[config.mk]
export PLATFORM = ihp-sg13g2
export DESIGN_NAME = audio_gain_sequencer
export DESIGN_NICKNAME = d
export VERILOG_FILES = /design/src/rtl/audio_gain_sequencer.sv
export SDC_FILE = /design/constraint.sdc
export NUM_CORES = 2
export LEC_CHECK = 0
export BUFFER_PORTS_ARGS = -buffer_cell sg13g2_buf_2
export CAP_MARGIN = 20
export CORE_MARGIN = 24
export CORE_UTILIZATION = 41
export DETAILED_ROUTE_END_ITERATION = 10
export MAX_ROUTING_LAYER = Metal4
export SLEW_MARGIN = 15
export SYNTH_ARGS = -nofsm -noshare
export SYNTH_HDL_FRONTEND = slang
export SYNTH_SLANG_ARGS = --single-unit
[constraint.sdc]
create_clock -name clk_i -period 4.7 [get_ports clk_i]
set_clock_uncertainty 0.2 [all_clocks]
set_input_delay 0.94 -clock clk_i [delete_from_list [all_inputs] [get_ports clk_i]]
set_output_delay 0.94 -clock clk_i [all_outputs]
set_load 0.02 [all_outputs]
[src/rtl/audio_gain_sequencer.sv]
// Audio gain sequencer.
//
// Shares one log-volume ROM port and one 16x16 multiplier between the left and
// right channels. For every accepted sample it issues the left ROM address, waits
// ROM_LATENCY cycles, multiplies, then does the same for the right channel. It
// then restores the signs and presents a signed 32-bit pair. A soft-mute
// attenuation register (att_q) ramps toward 255 while muted and toward 0
// otherwise, so mute/unmute is click-free.
//
// Ports:
//   clk_i              system clock
//   reset_i            synchronous, active-high reset
//   sample_ena_i       one-cycle strobe: new sample on audio_l_i/audio_r_i
//   audio_l_i/_r_i     signed 16-bit input samples
//   volume_usb_l_i/_r_i  USB host volume per channel
//   volume_buttons_i   local button volume, shared by both channels
//   mute_i             USB mute request
//   rom_address_o      registered volume ROM address (9 bit)
//   rom_data_i         unsigned ROM gain, valid ROM_LATENCY cycles after address
//   out_l_o/out_r_o    signed 32-bit scaled samples, held between strobes
//   out_valid_o        one-cycle strobe: outputs updated
//   busy_o             high while a sample is in flight
//   muted_o            mute_i high and attenuation saturated at 255
//   overrun_o          sticky: a sample strobe arrived while busy
module audio_gain_sequencer #(
  parameter int unsigned ROM_LATENCY = 1,  // 1..4
  parameter int unsigned RAMP_STEP   = 1   // 1..255
) (
  input  logic        clk_i,
  input  logic        reset_i,
  input  logic        sample_ena_i,
  input  logic [15:0] audio_l_i,
  input  logic [15:0] audio_r_i,
  input  logic [7:0]  volume_usb_l_i,
  input  logic [7:0]  volume_usb_r_i,
  input  logic [7:0]  volume_buttons_i,
  input  logic        mute_i,
  output logic [8:0]  rom_address_o,
  input  logic [15:0] rom_data_i,
  output logic [31:0] out_l_o,
  output logic [31:0] out_r_o,
  output logic        out_valid_o,
  output logic        busy_o,
  output logic        muted_o,
  output logic        overrun_o
);

  localparam logic [2:0] CntLoad = 3'(ROM_LATENCY);
  localparam logic [7:0] Step    = 8'(RAMP_STEP);

  typedef enum logic [1:0] {StIdle, StWaitL, StWaitR, StDone} state_e;

  state_e      state_q, state_d;
  logic [2:0]  cnt_q, cnt_d;
  logic        sign_l_q, sign_l_d, sign_r_q, sign_r_d;
  logic [15:0] abs_l_q, abs_l_d, abs_r_q, abs_r_d;
  logic [31:0] prod_l_q, prod_l_d, prod_r_q, prod_r_d;
  logic [8:0]  rom_addr_q, rom_addr_d;
  logic [31:0] out_l_q, out_l_d, out_r_q, out_r_d;
  logic        out_valid_q, out_valid_d;
  logic [7:0]  att_q, att_d;
  logic        overrun_q, overrun_d;
  logic        muted;

  // ROM address: buttons + usb + 1 minus attenuation, saturating at 0.
  function automatic logic [8:0] vol_addr(logic [7:0] btn, logic [7:0] usb, logic [7:0] att);
    logic [8:0] sum;
    sum = {1'b0, btn} + {1'b0, usb} + 9'd1;
    return (sum > {1'b0, att}) ? (sum - {1'b0, att}) : 9'd0;
  endfunction

  // Magnitude as unsigned, so 16'h8000 maps to 32768.
  function automatic logic [15:0] mag(logic [15:0] x);
    return x[15] ? (~x + 16'd1) : x;
  endfunction

  function automatic logic [31:0] mul(logic [15:0] a, logic [15:0] b);
    return {16'd0, a} * {16'd0, b};
  endfunction

  function automatic logic [31:0] apply_sign(logic s, logic [31:0] p);
    return s ? (~p + 32'd1) : p;
  endfunction

  assign muted = mute_i && (att_q == 8'hFF);

  always_comb begin
    state_d     = state_q;
    cnt_d       = cnt_q;
    sign_l_d    = sign_l_q;
    sign_r_d    = sign_r_q;
    abs_l_d     = abs_l_q;
    abs_r_d     = abs_r_q;
    prod_l_d    = prod_l_q;
    prod_r_d    = prod_r_q;
    rom_addr_d  = rom_addr_q;
    out_l_d     = out_l_q;
    out_r_d     = out_r_q;
    out_valid_d = 1'b0;
    att_d       = att_q;
    // Strobes outside idle (including the done cycle) are dropped and flagged.
    overrun_d   = overrun_q | (sample_ena_i && (state_q != StIdle));

    unique case (state_q)
      StIdle: begin
        if (sample_ena_i) begin
          sign_l_d   = audio_l_i[15];
          sign_r_d   = audio_r_i[15];
          abs_l_d    = mag(audio_l_i);
          abs_r_d    = mag(audio_r_i);
          rom_addr_d = vol_addr(volume_buttons_i, volume_usb_l_i, att_q);
          cnt_d      = CntLoad;
          state_d    = StWaitL;
        end
      end
      StWaitL: begin
        if (cnt_q == 3'd0) begin
          prod_l_d   = mul(abs_l_q, rom_data_i);
          rom_addr_d = vol_addr(volume_buttons_i, volume_usb_r_i, att_q);
          cnt_d      = CntLoad;
          state_d    = StWaitR;
        end else begin
          cnt_d = cnt_q - 3'd1;
        end
      end
      StWaitR: begin
        if (cnt_q == 3'd0) begin
          prod_r_d = mul(abs_r_q, rom_data_i);
          state_d  = StDone;
        end else begin
          cnt_d = cnt_q - 3'd1;
        end
      end
      StDone: begin
        out_l_d     = muted ? 32'd0 : apply_sign(sign_l_q, prod_l_q);
        out_r_d     = muted ? 32'd0 : apply_sign(sign_r_q, prod_r_q);
        out_valid_d = 1'b1;
        if (mute_i) begin
          att_d = ({1'b0, att_q} + {1'b0, Step} > 9'd255) ? 8'hFF : (att_q + Step);
        end else begin
          att_d = (att_q < Step) ? 8'd0 : (att_q - Step);
        end
        state_d = StIdle;
      end
      default: state_d = StIdle;
    endcase
  end

  always_ff @(posedge clk_i) begin
    if (reset_i) begin
      state_q     <= StIdle;
      cnt_q       <= 3'd0;
      sign_l_q    <= 1'b0;
      sign_r_q    <= 1'b0;
      abs_l_q     <= 16'd0;
      abs_r_q     <= 16'd0;
      prod_l_q    <= 32'd0;
      prod_r_q    <= 32'd0;
      rom_addr_q  <= 9'd0;
      out_l_q     <= 32'd0;
      out_r_q     <= 32'd0;
      out_valid_q <= 1'b0;
      att_q       <= 8'hFF;  // fade in after power-up
      overrun_q   <= 1'b0;
    end else begin
      state_q     <= state_d;
      cnt_q       <= cnt_d;
      sign_l_q    <= sign_l_d;
      sign_r_q    <= sign_r_d;
      abs_l_q     <= abs_l_d;
      abs_r_q     <= abs_r_d;
      prod_l_q    <= prod_l_d;
      prod_r_q    <= prod_r_d;
      rom_addr_q  <= rom_addr_d;
      out_l_q     <= out_l_d;
      out_r_q     <= out_r_d;
      out_valid_q <= out_valid_d;
      att_q       <= att_d;
      overrun_q   <= overrun_d;
    end
  end

  assign rom_address_o = rom_addr_q;
  assign out_l_o       = out_l_q;
  assign out_r_o       = out_r_q;
  assign out_valid_o   = out_valid_q;
  assign busy_o        = (state_q != StIdle);
  assign muted_o       = muted;
  assign overrun_o     = overrun_q;

endmodule

Yosys cells after proc, flatten, opt, wreduce, memory -nomap -nowiden
Index checks and enable logic that the tools add are counted.
- bitwise logic cells: 5
- reductions and logical operators: 13
- $lt $le $gt $ge: 4
- add/sub/neg operators: 14
- multiply operators: 2
- muxes and demuxes: 23
- equal/unequal tests: 8
- operator list (operator ; count):
    $mux W32 ; 4
    $add A32 B1 Y32 const B ; 2
    $mul A16 B16 Y32 ; 2
    $not A32 Y32 ; 2
    $mux W9 ; 4
    $add A16 B1 Y16 const B ; 2
    $mux W16 ; 2
    $not A16 Y16 ; 2
    $mux W8 ; 3
    $add A8 B8 Y9 ; 2
    $add A9 B1 Y9 const B ; 2
    $gt A9 B8 Y1 ; 2
    $pmux W9 S2 ; 1
    $sub A9 B8 Y9 ; 2
    $add A8 B1 Y9 const B ; 1
    $gt A9 B8 Y1 const B ; 1
    $mux W3 ; 3
    $pmux W3 S3 ; 1
    $reduce_and A3 Y1 ; 3
    $add A8 B1 Y8 const B ; 1
    $eq A8 B8 Y1 const B ; 1
    $lt A8 B1 Y1 const B ; 1
    $ne A2 B2 Y1 const B ; 4
    $pmux W2 S4 ; 1
    13 further kinds ; 20
- input bits: 76
- output and inout bits: 77
- logic and storage cells: 83
- register bits: 186

Longest topological paths before layout
- depth after elaboration: 6
- gate-level depth with buffers: 35
- gate-level depth less buffers: 25

Worst setup path before layout
OpenSTA, ideal clock, no wires.
- path type: input port to flip-flop
- start point: in rom_data_i[1]
- end point: reg prod_l_q[29]
- data required time: 4377 ps
- data arrival time: 4460 ps
- setup time: 123 ps
- path buffers: 7
- setup slack: -84 ps
- stages on the path: 31
- cells stage by stage: buf_4 -> buf_4 -> buf_4 -> nand2_1 -> xnor2_1 -> xnor2_1 -> xor2_1 -> mux2_1 -> buf_1 -> xor2_1 -> xnor2_1 -> xor2_1 -> a22oi_1 -> nor2_1 -> nand3b_1 -> a22oi_1 -> buf_1 -> a221oi_1 -> buf_1 -> a21oi_2 -> nand4_1 -> a221oi_1 -> o21ai_1 -> a21oi_1 -> o21ai_1 -> o21ai_1 -> nand4_1 -> buf_1 -> mux2_1 -> nand4_1 -> a21oi_1
- longest elaborated chain between the ends: 1
- ends and longest elaborated chain (what ; line ; source):
    start, declared ; 39 ; input logic [15:0] rom_data_i,
    $mul A16 B16 Y32 ; 78 ; return {16'd0, a} * {16'd0, b};
    end signal, assigned ; 172 ; prod_l_q <= prod_l_d;
    end, declared ; 57 ; logic [31:0] prod_l_q, prod_l_d, prod_r_q, prod_r_d;
No other way between the ends.
A chain may end at the register's enable or synchronous reset.

Final worst setup path
- start point: in rom_data_i[3]
- end point: reg prod_r_q[30]
- longest elaborated chain between the ends: 1
- ends and longest elaborated chain (what ; line ; source):
    $mul A16 B16 Y32 ; 78 ;
    end signal, assigned ; 173 ; prod_r_q <= prod_r_d;
    end, declared ; 57 ;
No other way between the ends.

==> flow_summary.yaml <==
route:
  first_iter_violations: 1894
  via_count: 38600
  wl_per_cell_um: 21.3
  drc: 0
  wirelength_um: 148000
  dr.pass1.iters: 7
  via_per_inst: 5.57
  ant_nets: 0
floorplan:
  dieArea_um2: 185000
  start_util_pct: 41.5
  n_tap_cell: 0
  core_um2: 144000
  rows: 100
  die_w_um: 430
  io_pins: 153
  die_y_um: 430
global_route:
  grt_max_degree: 17
  use_metal2_pct: 23.9
  use_metal4_pct: 0.320
  grt_pass1_vias: 36800
  grt-busiest-layer: "Metal2"
  use_metal3_pct: 16.2
  grtUsageTotal_pct: 13.7
  overflow: 0
  grt_pass1_wl_um: 228000
  antenna_found_initial: 1
yosys:
  syn-cell-area_um2: 60000
  ys_seq_area_share_pct: 15.2
  synth_top_cell_by_area: "xnor2_1"
  netlist_instances: 5319
  synth_common_cells: "nand2_1, xnor2_1, nor2_1"
  synth_compound_area_share_pct: 18.5
  avgSynthCellArea_um2: 11.3
  synth.distinct_cells: 35
  synthMuxAreaShare_pct: 1.03
  yosys.area.top_type_share_pct: 18.8
  synthXorXnorAreaFrac_pct: 24.8
  ys.flop_type: "dfrbpq_1"
  yosysWarnings: 1
  synth_comb_area_leader: "simple AND/OR/NAND/NOR gates"
  synth.area.top_cells: "xnor2_1, dfrbpq_1, nand2_1"
  yosysMostFrequentCell: "nand2_1"
  synth-seq-cells: 186
  synth-simple-area-share_pct: 31.8
critical_path:
  cpPeakStageDelay_ps: 240
  critPathKind: "in -> reg"
  crit_top_cell: "o21ai_1"
  worstPathRequired_ps: 4640
  cp-startpoint: "rom_data_i[3]"
  timing.rr.start: "abs_r_q[5]"
  cp-end-kind: "register"
  regToRegEndpoint: "prod_r_q[30]"
  cp_slowest_cell: "a221oi_1"
  crit_fanout: 6
  startpoint_type: "primary input"
  regToRegSetupSlack_ps: -50
  r2r_cells: 32
  cp.arrival_ps: 4960
power:
  p_sw_w: 0.00570
  clkPwrFrac_pct: 15.7
  intPower_w: 0.00801
  p_comb_share_pct: 66.5
  seqPwrFrac_pct: 17.8
  swShare_pct: 41.6
  ir_worst_vdd_uv: 11600
  powerDensity_nw_per_um2: 183
  power.leakage_nw: 4690
finish:
  area_delta_synth_final_pct: 25.2
  fin_nets: 7007
  layout-drive-gt1-share_pct: 7.25
  fin_util_pct: 52.0
placement:
  pre_cts_slack_ps: -652
  port_buffers: 152
  gp_congestion: 0.627
  dp_hpwl_um: 122000
clock_network:
  cts_tree: "built"
  clock_latency_ps: 300
  path_clk_slew_ps: 20
  cts_buffers: 49
  ctsHoldBuffers: 0
  clock-sinks: 186
  cts_buffer_depth: 3
  cts-root-buf: "buf_16"
  htreeDepth: 5
status:
  outcome: "finished, violations left"
  violations: "fanout limit, setup timing"
worst_hold_path:
  min_to: "overrun_o"
  worstHoldPathCells: 2
  min-delay-start: "overrun_o"
  holdCritPathClass: "reg -> reg"
timing:
  slew_headroom_pct: 84.7
  rsz0062_at_grt: "true"
  finalHoldViolations: 0
  fin_ws_ps: -322
  finalSetupViolCount: 12
  timing.fmax_ghz: 0.199
  slew_viol_final: 0
  worst_pin_slew_ps: 384
  drv_fanout: 1
  fin_crit_ps: 5020
  fin_crit_sh_pct: 107
flow_run:
  drv_cap: 0
cell usage in the layout, fill, tap and decap left out, types with 8 or more instances in the layout:
| cell type | n |
|---|---|
| buf_1 | 1535 |
| o21ai_1 | 447 |
| nand3b_1 | 24 |
| and3_1 | 22 |
| xor2_1 | 249 |
| or2_1 | 139 |
| a21o_1 | 111 |
| or3_1 | 17 |
| nand4_1 | 67 |
| a21oi_1 | 303 |
| buf_4 | 22 |
| nand2b_1 | 138 |
| or4_1 | 8 |
| nor2_2 | 11 |
| a21oi_2 | 30 |
| xnor2_1 | 777 |
| buf_16 | 59 |
| nand2_1 | 885 |
| nor4_1 | 19 |
| buf_8 | 53 |
| and2_1 | 152 |
| nor2_1 | 493 |
| inv_1 | 116 |
| a221oi_1 | 50 |
| mux2_1 | 32 |
| nand2_2 | 31 |
| nor3_1 | 110 |
| nor2b_1 | 96 |
| dfrbpq_1 | 186 |
| tiehi | 186 |
| nand3_1 | 88 |
| and4_1 | 13 |
| buf_2 | 277 |
| a22oi_1 | 169 |
stage by stage:
step / TNS [ps] / hold slack, ps / cells / cell area [µm²] / power [W]
after CTS: -44.0 / 85.8 / 6840 / 73900 / 0.0132
after detailed placement: -8840 / 79.7 / 6682 / 70600 / 0.0107
after global routing: -7740 / 106 / 6936 / 75100 / 0.0147
final: -2090 / 87.9 / 6936 / 75100 / 0.0137
after global placement: -5320 / 78.5 / 6681 / 70500 / 0.0105
after floorplan: -1.82 / 90.7 / 5504 / 61500 / 0.00799
power groups by stage:
stage | Combinational (W) | Sequential, W | Clock (W)
after floorplan | 0.00561 | 0.00237 | 0
after global placement | 0.00808 | 0.00245 | 0
after detailed placement | 0.00825 | 0.00245 | 0
after CTS | 0.00862 | 0.00244 | 0.00216
after global routing | 0.0100 | 0.00246 | 0.00223
final | 0.00913 | 0.00244 | 0.00215
worst max-delay path: cells and delay by family:
| kind | cells | cell delay [ps] |
|---|---|---|
| AOI/OAI and AO/OA | 14 | 1910 |
| xor gates and xnor gates | 2 | 280 |
| muxes | 2 | 290 |
| buffers and inverters | 8 | 840 |
| and+or+nand+nor | 7 | 660 |
cell families (layout without fill, tap and decap cells):
logic type | after synthesis | count (layout)
muxes | 34 | 34
AOI/OAI and AO/OA | 1111 | 1111
xor gates and xnor gates | 1026 | 1026
buffers and inverters | 632 | 2063
DFF | 186 | 186
other | 1 | 187
and+or+nand+nor | 2329 | 2329
what timing repair did:
item | 4_1_cts | 5_1_grt
setup buffers | 104 | 116
endpoints found under the hold margin | 0 | 0
pin swaps | 83 | 134
gates resized for setup | 52 | 94
setup endpoints to repair | 12 | 29
routing by layer:
layer / vias up / wire length [µm]
Metal5: - / 0
Metal2: 16900 / 76100
Metal1: 20600 / -
Metal4: 0 / 6920
Metal3: 1077 / 64600
layout make-up:
class                           count  area, µm²
Fill cell                        8805      69300
Sequential cell                   186       9110
Tie cell                          186       1350
Clock inverter                      6       32.7
Multi-Input combinational cell   4500      46100
Timing Repair Buffer             1897      15700
Antenna cell                        1       5.44
Clock buffer                       49       2220
Inverter                          111        606
worst max-delay path by stage:
stage	endpoint	slack (ps)	depth (start not counted)
global placement	prod_r_q[28]	-430	29
detailed placement	prod_r_q[30]	-650	30
floorplan	prod_r_q[30]	-2	29
finish	prod_r_q[30]	-320	33
global route	prod_r_q[30]	-530	31
CTS	prod_r_q[30]	-20	31
sequential cells by signal, summed over array words and instances, names as in the netlist:
signal / cells
att_q: 8
abs_l_q: 16
overrun_o: 1
out_r_o: 32
state_q: 2
cnt_q: 3
rom_address_o: 9
abs_r_q: 16
prod_l_q: 32
sign_l_q: 1
prod_r_q: 32
sign_r_q: 1
out_valid_o: 1
out_l_o: 32
No activity file was read; power rests on OpenSTA's default activity.
